--- src/rtl/fractmem_arbiter.sv ---
// Single-port frame-memory arbiter: display reads have absolute priority, compute-engine
// writes are buffered in a small FIFO, and a frame clear zeroes every pixel in display gaps.
module fractmem_arbiter #(
    parameter int ADDR_W     = 19,
    parameter int DEPTH      = 19200,
    parameter int WBUF_DEPTH = 4
) (
    input  logic              clk,
    input  logic              rst_n,
    input  logic              disp_active,
    input  logic [ADDR_W-1:0] disp_addr,
    output logic              disp_pixel,
    input  logic              wr_valid,
    output logic              wr_ready,
    input  logic [ADDR_W-1:0] wr_addr,
    input  logic              wr_data,
    input  logic              clear_req,
    output logic              clear_busy,
    output logic              clear_done,
    output logic [ADDR_W-1:0] mem_addr,
    output logic              mem_we,
    output logic              mem_wdata,
    input  logic              mem_rdata
);

    localparam int PTR_W = (WBUF_DEPTH > 1) ? $clog2(WBUF_DEPTH) : 1;
    localparam int CNT_W = $clog2(WBUF_DEPTH + 1);

    typedef enum logic [1:0] {IDLE, DRAIN, CLEAR, DONE} state_t;

    state_t              state_q, state_d;
    logic [ADDR_W-1:0]   clr_cnt_q, clr_cnt_d;
    logic [PTR_W-1:0]    wr_ptr_q, wr_ptr_d;
    logic [PTR_W-1:0]    rd_ptr_q, rd_ptr_d;
    logic [CNT_W-1:0]    count_q, count_d;
    logic                disp_valid_q, disp_valid_d;
    logic                disp_pixel_q, disp_pixel_d;
    logic                clear_busy_q, clear_busy_d;
    logic                clear_done_q, clear_done_d;

    logic [ADDR_W-1:0]   fifo_addr_q [WBUF_DEPTH];
    logic                fifo_data_q [WBUF_DEPTH];

    logic                push;
    logic                pop;
    logic                clr_wr;

    // Writes are only accepted in IDLE so a clear never races with new pixels.
    assign wr_ready = rst_n && (count_q < CNT_W'(WBUF_DEPTH)) && (state_q == IDLE);
    assign push     = wr_valid && wr_ready;
    assign pop      = !disp_active && (count_q != '0) && ((state_q == IDLE) || (state_q == DRAIN));
    assign clr_wr   = !disp_active && (state_q == CLEAR);

    assign disp_pixel = disp_pixel_q;
    assign clear_busy = clear_busy_q;
    assign clear_done = clear_done_q;

    always_comb begin
        mem_addr  = '0;
        mem_we    = 1'b0;
        mem_wdata = 1'b0;
        if (disp_active) begin
            mem_addr = disp_addr;
        end else if (pop) begin
            mem_addr  = fifo_addr_q[rd_ptr_q];
            mem_we    = 1'b1;
            mem_wdata = fifo_data_q[rd_ptr_q];
        end else if (clr_wr) begin
            mem_addr = clr_cnt_q;
            mem_we   = 1'b1;
        end
    end

    always_comb begin
        state_d   = state_q;
        clr_cnt_d = clr_cnt_q;
        case (state_q)
            IDLE: begin
                if (clear_req) state_d = DRAIN;
            end
            DRAIN: begin
                if (count_q == '0) begin
                    state_d   = CLEAR;
                    clr_cnt_d = '0;
                end
            end
            CLEAR: begin
                if (clr_wr) begin
                    if (clr_cnt_q == ADDR_W'(DEPTH - 1)) state_d = DONE;
                    else                                 clr_cnt_d = clr_cnt_q + 1'b1;
                end
            end
            DONE:    state_d = IDLE;
            default: state_d = IDLE;
        endcase
    end

    always_comb begin
        wr_ptr_d = wr_ptr_q;
        rd_ptr_d = rd_ptr_q;
        count_d  = count_q;
        if (push) wr_ptr_d = (wr_ptr_q == PTR_W'(WBUF_DEPTH - 1)) ? '0 : wr_ptr_q + 1'b1;
        if (pop)  rd_ptr_d = (rd_ptr_q == PTR_W'(WBUF_DEPTH - 1)) ? '0 : rd_ptr_q + 1'b1;
        case ({push, pop})
            2'b10:   count_d = count_q + 1'b1;
            2'b01:   count_d = count_q - 1'b1;
            default: count_d = count_q;
        endcase
    end

    // Read data arrives one cycle after a display grant, so the grant is delayed to match.
    always_comb begin
        disp_valid_d = disp_active;
        disp_pixel_d = disp_valid_q ? mem_rdata : disp_pixel_q;
        clear_busy_d = (state_d == DRAIN) || (state_d == CLEAR);
        clear_done_d = (state_d == DONE);
    end

    always_ff @(posedge clk or negedge rst_n) begin
        if (!rst_n) begin
            state_q      <= IDLE;
            clr_cnt_q    <= '0;
            wr_ptr_q     <= '0;
            rd_ptr_q     <= '0;
            count_q      <= '0;
            disp_valid_q <= 1'b0;
            disp_pixel_q <= 1'b0;
            clear_busy_q <= 1'b0;
            clear_done_q <= 1'b0;
        end else begin
            state_q      <= state_d;
            clr_cnt_q    <= clr_cnt_d;
            wr_ptr_q     <= wr_ptr_d;
            rd_ptr_q     <= rd_ptr_d;
            count_q      <= count_d;
            disp_valid_q <= disp_valid_d;
            disp_pixel_q <= disp_pixel_d;
            clear_busy_q <= clear_busy_d;
            clear_done_q <= clear_done_d;
        end
    end

    always_ff @(posedge clk) begin
        if (push) begin
            fifo_addr_q[wr_ptr_q] <= wr_addr;
            fifo_data_q[wr_ptr_q] <= wr_data;
        end
    end

endmodule

--- config.mk ---
export PLATFORM = asap7
export DESIGN_NAME = fractmem_arbiter
export DESIGN_NICKNAME = d
export VERILOG_FILES = /design/src/rtl/fractmem_arbiter.sv
export SDC_FILE = /design/constraint.sdc
export NUM_CORES = 1
export LEC_CHECK = 0
export BUFFER_PORTS_ARGS = -buffer_cell BUFx2_ASAP7_75t_R
export CORE_MARGIN = 0.5
export CORE_UTILIZATION = 45
export CORNER = WC
export DETAILED_ROUTE_END_ITERATION = 7
export GPL_TIMING_DRIVEN = 0
export PLACE_DENSITY = 0.66
export SYNTH_ARGS = -nofsm -noshare
export SYNTH_HDL_FRONTEND = slang
export SYNTH_SLANG_ARGS = --single-unit
--- constraint.sdc ---
# times in ps, capacitances in fF
create_clock -name clk -period 1000 [get_ports clk]
set_input_delay 150 -clock clk [delete_from_list [all_inputs] [get_ports clk]]
set_output_delay 150 -clock clk [all_outputs]
set_load 2 [all_outputs]
# After elaboration in Yosys (flattened, before gate mapping)
# Memories as Yosys holds them, arrays and structs flattened.
# Index checks and enable logic that the tools add are counted.
# classes
n_addsub	5
magnitude_cmp	1
n_eq_ne	14
mux	22
n_reduce_logical	15
# op_table
operator	count
two-way mux 19 bit	6
one-hot mux 19 bit (2 select lines)	1
adder 19 x 1 -> 19 bit, second input constant	1
== test 19 x 15 -> 1 bit, second input constant	1
== test 2 bit, second input constant	7
two-way mux 2 bit	6
one-hot mux 2 bit (4 select lines)	1
two-way mux 1 bit	7
== test 2 x 1 -> 1 bit, second input constant	3
logical AND 1 bit	6
one-hot mux 3 bit (2 select lines)	1
adder 2 x 1 -> 2 bit, second input constant	2
!= test 2 bit, second input constant	2
AND reduction 4 bit	1
nonzero test 2 bit	2
adder 3 x 1 -> 3 bit, second input constant	1
zero test 3 bit	1
less-than comparator 3 bit, second input constant	1
nonzero test 3 bit	1
subtractor 3 x 1 -> 3 bit, second input constant	1
zero test 2 bit	1
logical OR 1 bit	2
!= test 2 x 1 -> 1 bit, second input constant	1
zero test 1 bit	1
# word_totals
ff_bits	32
ram_bits	80
inputBits	45
out_inout_bits	25
wordCells	68
memories	2
# mem_list
memory	depth	word_bits	read_ports	rd_clocked_by_memory_dff	wr	line	source
fifo_addr_q	4	19	1	0	1	41	logic [ADDR_W-1:0] fifo_addr_q [WBUF_DEPTH];
fifo_data_q	4	1	1	0	1	42	logic fifo_data_q [WBUF_DEPTH];

# Depth between registers and ports, before layout
# Gate-level depths: netlist of run 1.
# logic_depth
depth_word	6
ltp_mapped	8
depth_no_buf	5

# Worst setup path after synthesis of run 1
# Ideal clock, no wire load.
# synth_timing
path_type	reg2out
start	register rd_ptr_q[0]
end	output mem_addr[11]
t_arrival_ps	358.1
t_required_ps	850.0
slack_ps	491.9
path_stages_with_launch	7
cell_sequence	DFFASRHQNx1 BUFx2 BUFx2 NAND2x1 OA211x2 AO21x1 AO222x2
# synth_via
elab_chain_len	3
# synth_lines
item	line	source
start, declared	34	logic [PTR_W-1:0] rd_ptr_q, rd_ptr_d;
start signal, assigned	134	rd_ptr_q <= rd_ptr_d;
memory (4 x 19 bit)	n/a	
two-way mux 19 bit	64	end else if (pop) begin
two-way mux 19 bit	62	if (disp_active) begin
end, declared	20	output logic [ADDR_W-1:0] mem_addr,
# No other way between the ends.

# Worst setup path after layout of run 1
# Ends and elaborated chain as after synthesis.

==> qor.yml, run 1 <==
final_area_um2: 95.5
initial_core_util_pct: 45.6
synth-async-reset-ratio_pct: 28.6
yosys_warnings: 1
area_growth_pct: 14.4
place_ws_ps: 321
rsz0062_at_grt: "false"
die_x_um: 14.6
layout_setup_ws_ps: 306
wl_m3_um: 895
diodes: 0
dr.pass1.iters: 4
worst_pin_slew_ps: 221
drive_above_1_share_pct: 28.5
fillers: 974
io_buffers: 69
ir_worst_vdd_mv: 1.35
cts_max_path_buffers: 2
p_per_area_nw_per_um2: 5420
synth_top_area_share_pct: 27.9
cpMostUsedCell: "BUFx2"
crit_path_start_kind: "flip-flop"
core_area_um2: 183
min_period_over_period_pct: 69.4
status: "finished clean"
crit_type: "reg -> out"
power_uw: 518
postCtsHoldBufs: 0
dieArea_um2: 214
grt_pass1_wl_um: 2820
die_height_um: 14.6
clock_latency_ps: 99
yosysSeqAreaShare_pct: 42.5
synthTopCellsByArea: "DFFHQNx1 28%, DFFASRHQNx1 15%, AO21x1 13%"
end_kind: "primary output"
m4WireLength_um: 156
htree_levels: 3
root_buffer: "BUFx4"
min_path_type: "in -> reg"
num_rows: 50
slew_headroom_pct: 30.9
synth_cells: 641
fmax_ghz: 1.44
io_pins: 70
worstPathArrival_ps: 544
ant_nets: 0
skew_ps: 7.22
first_global_vias: 5645
crit_fanout: 10
m2_length_um: 710
grt_usage_pct: 10.7
hold_violations: 0
placed_cell_area_um2: 92.8
cts.clk_slew.worst_paths_ps: 49
wirelength_um: 1820
layout_common_cells: "127 x AO21x1, 110 x BUFx2, 102 x NOR2x1"
path_cells: "BUFx2, BUFx2, NAND2x1, OA211x2, AO21x1, AO222x2, BUFx2"
drtIter0Drc: 166
synth_top_area_cell: "DFFHQNx1"
syn_area_per_cell_um2: 0.130
yosysUniqueCellTypes: 34
crit_path_max_incr_delay_ps: 90
required_ps: 850
synth-main-ff-cell: "DFFHQNx1"
slew_violations: 0
ys_seq_elements: 112
final_nets: 797
place.gp.congestion: 0.609
post-cts-setup-buffers: 0
cts_inserted_buffers: 9
dp.final_hpwl_um: 1330
p_leak_uw: 1.00
routedWlPerCell_um: 2.12
setup_viol: 0
cts_resized: 0
cts_tree: "done"
drv_cap: 0
final.setup.tns_ps: 0
final_common_cell: "AO21x1"
cts_sinks: 112
num_vias: 6130
via_per_inst: 7.15
overflow: 0
syn_area_um2: 83.5
grt_max_degree: 35
fin_crit_ps: 694
worst_path_max_delay_cell: "DFFASRHQNx1"
drc: 0
sequential cells by signal, summed over array words and instances (netlist names):
name and cells:
clr_cnt_q 19, wr_ptr_q 2, clear_busy 1, count_q 3
disp_pixel 1, state_q 2, fifo_data_q 4, clear_done 1
fifo_addr_q 76, disp_valid_q 1, rd_ptr_q 2
synth_stat cells, types with 4 or more instances:
master       number
AND2x2           11
AND3x1           17
AND4x1            6
AND5x1            6
AO21x1          127
AO222x2          19
AO31x2            7
AOI21x1           4
BUFx2            40
BUFx6f            4
DFFASRHQNx1      32
DFFHQNx1         80
INVx1            74
NAND2x1          30
NOR2x1          102
OA211x2          24
OA21x2            5
OR3x1            14
OR4x1             8
XNOR2x2           7
per-stage QoR:
stage / instances / hold slack [ps] / util (%)
detailed placement: 841 / 101 / 50.7
CTS: 857 / 52.6 / 52.2
global route: 857 / 47.3 / 52.2
floorplan: 672 / 92.7 / -
global placement: 841 / 101 / 50.7
finish: 857 / 57.1 / 52.2
critical path, delay by kind of cell (launching register included):
kind | cells | cell delay [ps]
simple gates | 1 | 21
flops | 1 | 90
buf+inv | 3 | 168
compound gates | 3 | 162
per-layer routing:
layer	global-route usage (%)	part of all wire [%]	vias to the layer above
M2	25.1	39	3334
M1	-	-	2369
M3	21.8	49	358
M6	0	0	0
M5	2.83	3.1	0
M4	2.12	8.6	69
M7	0	0	-
final timing paths:
path	from	to	depth (start not counted)	slack, ps
worst max-delay path	rd_ptr_q[0]	mem_addr[11]	7	306
worst min-delay path	disp_active	disp_valid_q	1	57
worst max register to register	clr_cnt_q[1]	clr_cnt_q[13]	8	474
worst min register to register	disp_valid_q	disp_pixel	2	101
max in group asynchronous	rst_n	clr_cnt_q[0]	1	863
min in group asynchronous	rst_n	disp_pixel	1	83
cell type report:
type / count / area (um^2) / area share, %
Multi-Input combinational cell: 406 / 40.8 / 42.7
Sequential cell: 112 / 35.5 / 37.1
Timing Repair Buffer: 69 / 5.03 / 5.27
Buffer: 48 / 4.02 / 4.21
Inverter: 74 / 3.24 / 3.39
Tap cell: 100 / 2.92 / 3.05
Clock buffer: 12 / 1.87 / 1.95
Tie cell: 32 / 1.40 / 1.47
Clock inverter: 4 / 0.831 / 0.870
cells by family after synthesis:
| family | share of synthesized area [%] |
|---|---|
| simple gates | 22.7 |
| xor+xnor | 1.34 |
| compound gates | 24.8 |
| buf+inv | 8.69 |
| other cells | 0.0524 |
| flops | 42.5 |
power by group:
group | switching (uW) | total [uW] | internal (uW) | leakage (uW)
Combinational | 108 | 239 | 130 | 0.636
Sequential | 35.4 | 211 | 175 | 0.324
Clock | 36.6 | 68.3 | 31.7 | 0.0435
Total | 180 | 518 | 336 | 1.00
(Power assumes the default switching activity.)
==> inputs of run 2 (changes only) <==
Settings changed: PLACE_DENSITY 0.66 to 0.68.
Clock period 1000 ps to 560 ps, I/O delays scaled along.
==> run 2 against run 1 <==
  * The run now ends with setup timing unresolved
  * Sequential power rose by 78%
  * Sequential share of layout area fell by 0.43 points
  * Register-to-register slack got worse by 450 ps
  * Non-clock buffer count rose by 8
==> qor.yml, run 2 (synthesis results as in run 1) <==
status: "complete, but fails checks"
skew_ps: 9.26
required_ps: 476
dieArea_um2: 214
slew_headroom_pct: 29.7
routedWlPerCell_um: 2.09
final_cell_count_no_fill: 865
wirelength_um: 1810
cts.clk_slew.worst_paths_ps: 53
m2_length_um: 687
worst_pin_slew_ps: 225
layout_common_cells: "127 x AO21x1, 106 x BUFx2, 102 x NOR2x1"
grt_max_degree: 35
seqCellArea_um2: 35.5
top_register: "fifo_addr_q"
m4WireLength_um: 190
layout_setup_ws_ps: -20.3
htree_levels: 3
num_vias: 6174
fin_crit_ps: 580
final_common_cell: "AO21x1"
slew_violations: 0
overflow: 0
root_buffer: "BUFx4"
cts_inserted_buffers: 9
diodes: 0
worst_path_max_delay_cell: "DFFASRHQNx1"
final_nets: 805
fillers: 991
reg_top3: "fifo_addr_q x76, clr_cnt_q x19, fifo_data_q x4"
r2r_cells: 6
final.setup.tns_ps: -212
grt_pass1_wl_um: 2770
grt_usage_pct: 10.4
crit_path_max_incr_delay_ps: 104
io_pins: 70
setup_viol: 19
ant_nets: 0
path_cells: "BUFx6f, BUFx3, OA211x2, AO21x1, AO222x2, BUFx2"
multi_input_area_um2: 40.8
fmax_ghz: 1.72
initial_core_util_pct: 45.6
min_period_over_period_pct: 104
drive_above_1_share_pct: 29.4
first_global_vias: 5696
via_per_inst: 7.14
cts_sinks: 112
rrSetupSlack_ps: 25
placed_cells: 841
cts_tree: "done"
io_buffers: 69
cp-endpoint: "mem_addr[10]"
area_growth_pct: 15.7
drc: 0
num_rows: 50
drtIter0Drc: 160
ir_worst_vdd_mv: 2.40
rsz0062_at_grt: "true"
end_kind: "primary output"
wl_m3_um: 879
violations: "setup timing"
power_uw: 922
core_area_um2: 183
drv_cap: 0
crit_type: "reg -> out"
dp.final_hpwl_um: 1320
p_leak_uw: 1.02
reg2reg_from: "state_q[1]"
crit_path_start_kind: "flip-flop"
die_height_um: 14.6
dr.pass1.iters: 4
clock_latency_ps: 101
r2r-end: "fifo_addr_q[0][12]"
cts_max_path_buffers: 2
hold_violations: 0
crit_path_start: "rd_ptr_q[0]"
crit_fanout: 10
die_x_um: 14.6
p_per_area_nw_per_um2: 9540
min_path_type: "in -> reg"
place.gp.congestion: 0.607
largest_reg_flops: 76
worstPathArrival_ps: 496
-- run 2: cell count changes in the layout (fill, tap and decap cells not counted), sizes merged --
cell | before | now
INV | 76 | 77
BUF | 129 | 135
CKINVDC | 2 | 3
-- run 2: power breakdown --
group | leakage [uW] | internal, uW | switching (uW)
sequential | 0.324 | 313 | 61.8
clock | 0.0285 | 31.5 | 68.1
combinational | 0.670 | 249 | 199
-- run 2: cell type report --
cell class | count | share of cell area (%)
inverter | 74 | 3.37
timing repair buffer | 77 | 6.04
multi-input combinational | 406 | 42.2
clock inverter | 6 | 1.36
buffer | 48 | 4.87
sequential | 112 | 36.7
tap | 100 | 3.02
tie | 32 | 1.45
clock buffer | 10 | 1.03
-- run 2: repair_timing --
| item | 4_1_cts | 5_1_grt |
|---|---|---|
| hold endpoints to repair | 1 | 1 |
| resized for setup | 16 | 12 |
| setup endpoints to repair | 20 | 20 |
| setup buffers | 4 | 2 |
| hold buffers | 1 | 1 |
-- run 2: layer usage --
| metal | track usage [%] | part of all wire [%] | vias up |
|---|---|---|---|
| M7 | 0 | 0 | - |
| M6 | 0 | 0 | 0 |
| M5 | 2.77 | 2.9 | 0 |
| M4 | 2.81 | 10 | 63 |
| M3 | 21.2 | 49 | 405 |
| M2 | 24.0 | 38 | 3321 |
| M1 | - | - | 2385 |
-- run 2: worst max-delay path, delay by kind of cell (launching register included) --
family,cells,cell delay [ps]
AOI/OAI and AO/OA,3,163
DFF,1,104
buffers and inverters,3,125
-- run 2: stage by stage --
stage / setup slack (ps) / hold slack [ps] / util, % / area (um^2)
2_1_floorplan: 72.0 / 55.8 / - / 84.9
3_3_place_gp: -50.0 / 101 / 50.7 / 92.8
3_5_place_dp: -51.7 / 100 / 50.7 / 92.8
4_1_cts: -19.3 / 5.32 / 52.4 / 95.8
5_1_grt: -33.3 / 4.90 / 52.8 / 96.6
6_report: -20.3 / 11.9 / 52.8 / 96.6
-- run 2: how the worst min path moves through the flow --
stage | cells past startpoint | slack, ps | start | end
2_1_floorplan | 0 | 56 | rst_n | clear_busy
3_3_place_gp | 1 | 101 | clr_cnt_q[11] | clr_cnt_q[11]
3_5_place_dp | 2 | 100 | fifo_data_q[1] | fifo_data_q[1]
4_1_cts | 2 | 5 | mem_rdata | disp_pixel
5_1_grt | 2 | 5 | wr_addr[16] | fifo_addr_q[1][16]
6_report | 2 | 12 | wr_addr[16] | fifo_addr_q[0][16]
==> inputs of run 3 (changes only) <==
==> constraint.sdc (replaced) <==
# times in ps, capacitances in fF
create_clock -name clk -period 560 [get_ports clk]
set_input_delay 112 -clock clk [delete_from_list [all_inputs] [get_ports clk]]
set_output_delay 112 -clock clk [all_outputs]
set_load 2 [all_outputs]
==> run 3 against run 2 <==
  * The flow still finishes with violations (setup timing)
  * Clock power is essentially flat
  * Hold slack better by 4.6 ps
  * Via count is 1.2% higher
  * Worst setup slack worse by 28 ps
  * Design area decreased by 0.15%
  * Maximum frequency down 4.6%
  * Global-route usage is essentially flat
  * Sequential share of layout area is 0.055 points higher
  * Combinational power hardly changed
  * Die area is the same
  * Total power hardly changed
  * Critical path type unchanged
==> qor.yml, run 3 (synthesis results as in run 1) <==
postCtsHoldBufs: 0
power_uw: 922
via_per_inst: 7.24
routedWlPerCell_um: 2.09
place.gp.congestion: 0.607
first_global_vias: 5690
end_kind: "primary output"
setup_viol: 19
status: "complete, but fails checks"
required_ps: 448
crit_path_start_kind: "flip-flop"
final_nets: 803
cts_inserted_buffers: 9
r2r_cells: 6
overflow: 0
cts_max_path_buffers: 2
drive_above_1_share_pct: 29.4
violations: "setup timing"
grt_usage_pct: 10.4
initial_core_util_pct: 45.6
slew_violations: 0
drc: 0
wirelength_um: 1810
final_common_cell: "AO21x1"
core_area_um2: 183
p_leak_uw: 1.02
worst_pin_slew_ps: 225
largest_reg_flops: 76
rsz0062_at_grt: "true"
num_vias: 6250
drv_cap: 0
reg_top3: "fifo_addr_q x76, clr_cnt_q x19, fifo_data_q x4"
htree_levels: 3
hold_violations: 0
root_buffer: "BUFx4"
final.setup.tns_ps: -747
diodes: 0
skew_ps: 9.58
die_x_um: 14.6
die_height_um: 14.6
crit_type: "reg -> out"
dp.final_hpwl_um: 1320
cts.clk_slew.worst_paths_ps: 51
drtIter0Drc: 164
cts_tree: "done"
grt_max_degree: 35
grt_pass1_wl_um: 2780
fin_crit_ps: 608
p_per_area_nw_per_um2: 9550
hold_path_depth: 1
dr.pass1.iters: 4
ant_nets: 0
ir_worst_vdd_mv: 2.40
min_period_over_period_pct: 109
io_pins: 70
min_path_type: "in -> reg"
num_rows: 50
slew_headroom_pct: 29.7
crit_fanout: 10
fmax_ghz: 1.64
io_buffers: 69
area_growth_pct: 15.5
worstPathArrival_ps: 496
clock_latency_ps: 102
dieArea_um2: 214
layout_common_cells: "127 x AO21x1, 105 x BUFx2, 102 x NOR2x1"
top_register: "fifo_addr_q"
layout_setup_ws_ps: -48.0
cts_sinks: 112
[run 3: cell types whose count changed in the layout (fill, tap and decap cells not counted), sizes merged]
cell / delta
BUF: -2
[run 3: final cells by class]
class,count,area (um^2)
Buffer,48,4.69
Clock buffer,10,0.991
Clock inverter,6,1.31
Fill cell,994,86.5
Inverter,74,3.25
Multi-Input combinational cell,406,40.8
Sequential cell,112,35.5
Tap cell,100,2.92
Tie cell,32,1.40
Timing Repair Buffer,75,5.69
[run 3: critical path, stage by stage, from the launching register on]
cell	delay, ps
DFFASRHQNx1	104
INVx1	29
BUFx2	52
OA211x2	64
AO21x1	43
AO222x2	67
BUFx2	36
[run 3: path summary, 6_finish.rpt]
kind                                      end      startpoint  slack [ps]
max                              mem_addr[10]     rd_ptr_q[1]         -48
min                              disp_valid_q     disp_active          17
max reg2reg                fifo_addr_q[0][12]      state_q[1]          27
max in group asynchronous        clr_cnt_q[5]           rst_n         460
min in group asynchronous          disp_pixel           rst_n          46
min reg2reg                    fifo_data_q[1]  fifo_data_q[1]         101
[run 3: layer usage]
layer	up-vias	GRT usage, %	wire length (um)
M7	-	0	0
M6	2	0	0
M5	2	2.73	55
M4	70	2.78	204
M3	456	21.3	875
M2	3339	24.1	672
M1	2381	-	-
[run 3: power by group]
| part | internal (uW) | switching [uW] |
|---|---|---|
| registers | 313 | 61.8 |
| logic | 248 | 198 |
| clock network | 31.5 | 68.1 |
[run 3: metrics by stage]
stage	hold WS (ps)	util [%]	instance area, um^2	setup WS [ps]	instances
final	16.5	52.7	96.5	-48.0	863
after global routing	8.26	52.7	96.5	-61.2	863
after CTS	13.7	52.4	95.8	-47.3	861
after detailed placement	100	50.7	92.8	-79.7	841
after global placement	101	50.7	92.8	-78.0	841
after floorplan	83.8	-	84.9	72.0	672
[run 3: what timing repair did]
| item | in CTS | in global routing |
|---|---|---|
| setup buffers | 4 | 2 |
| resized for setup | 19 | 9 |
| endpoints found under the setup margin | 20 | 21 |
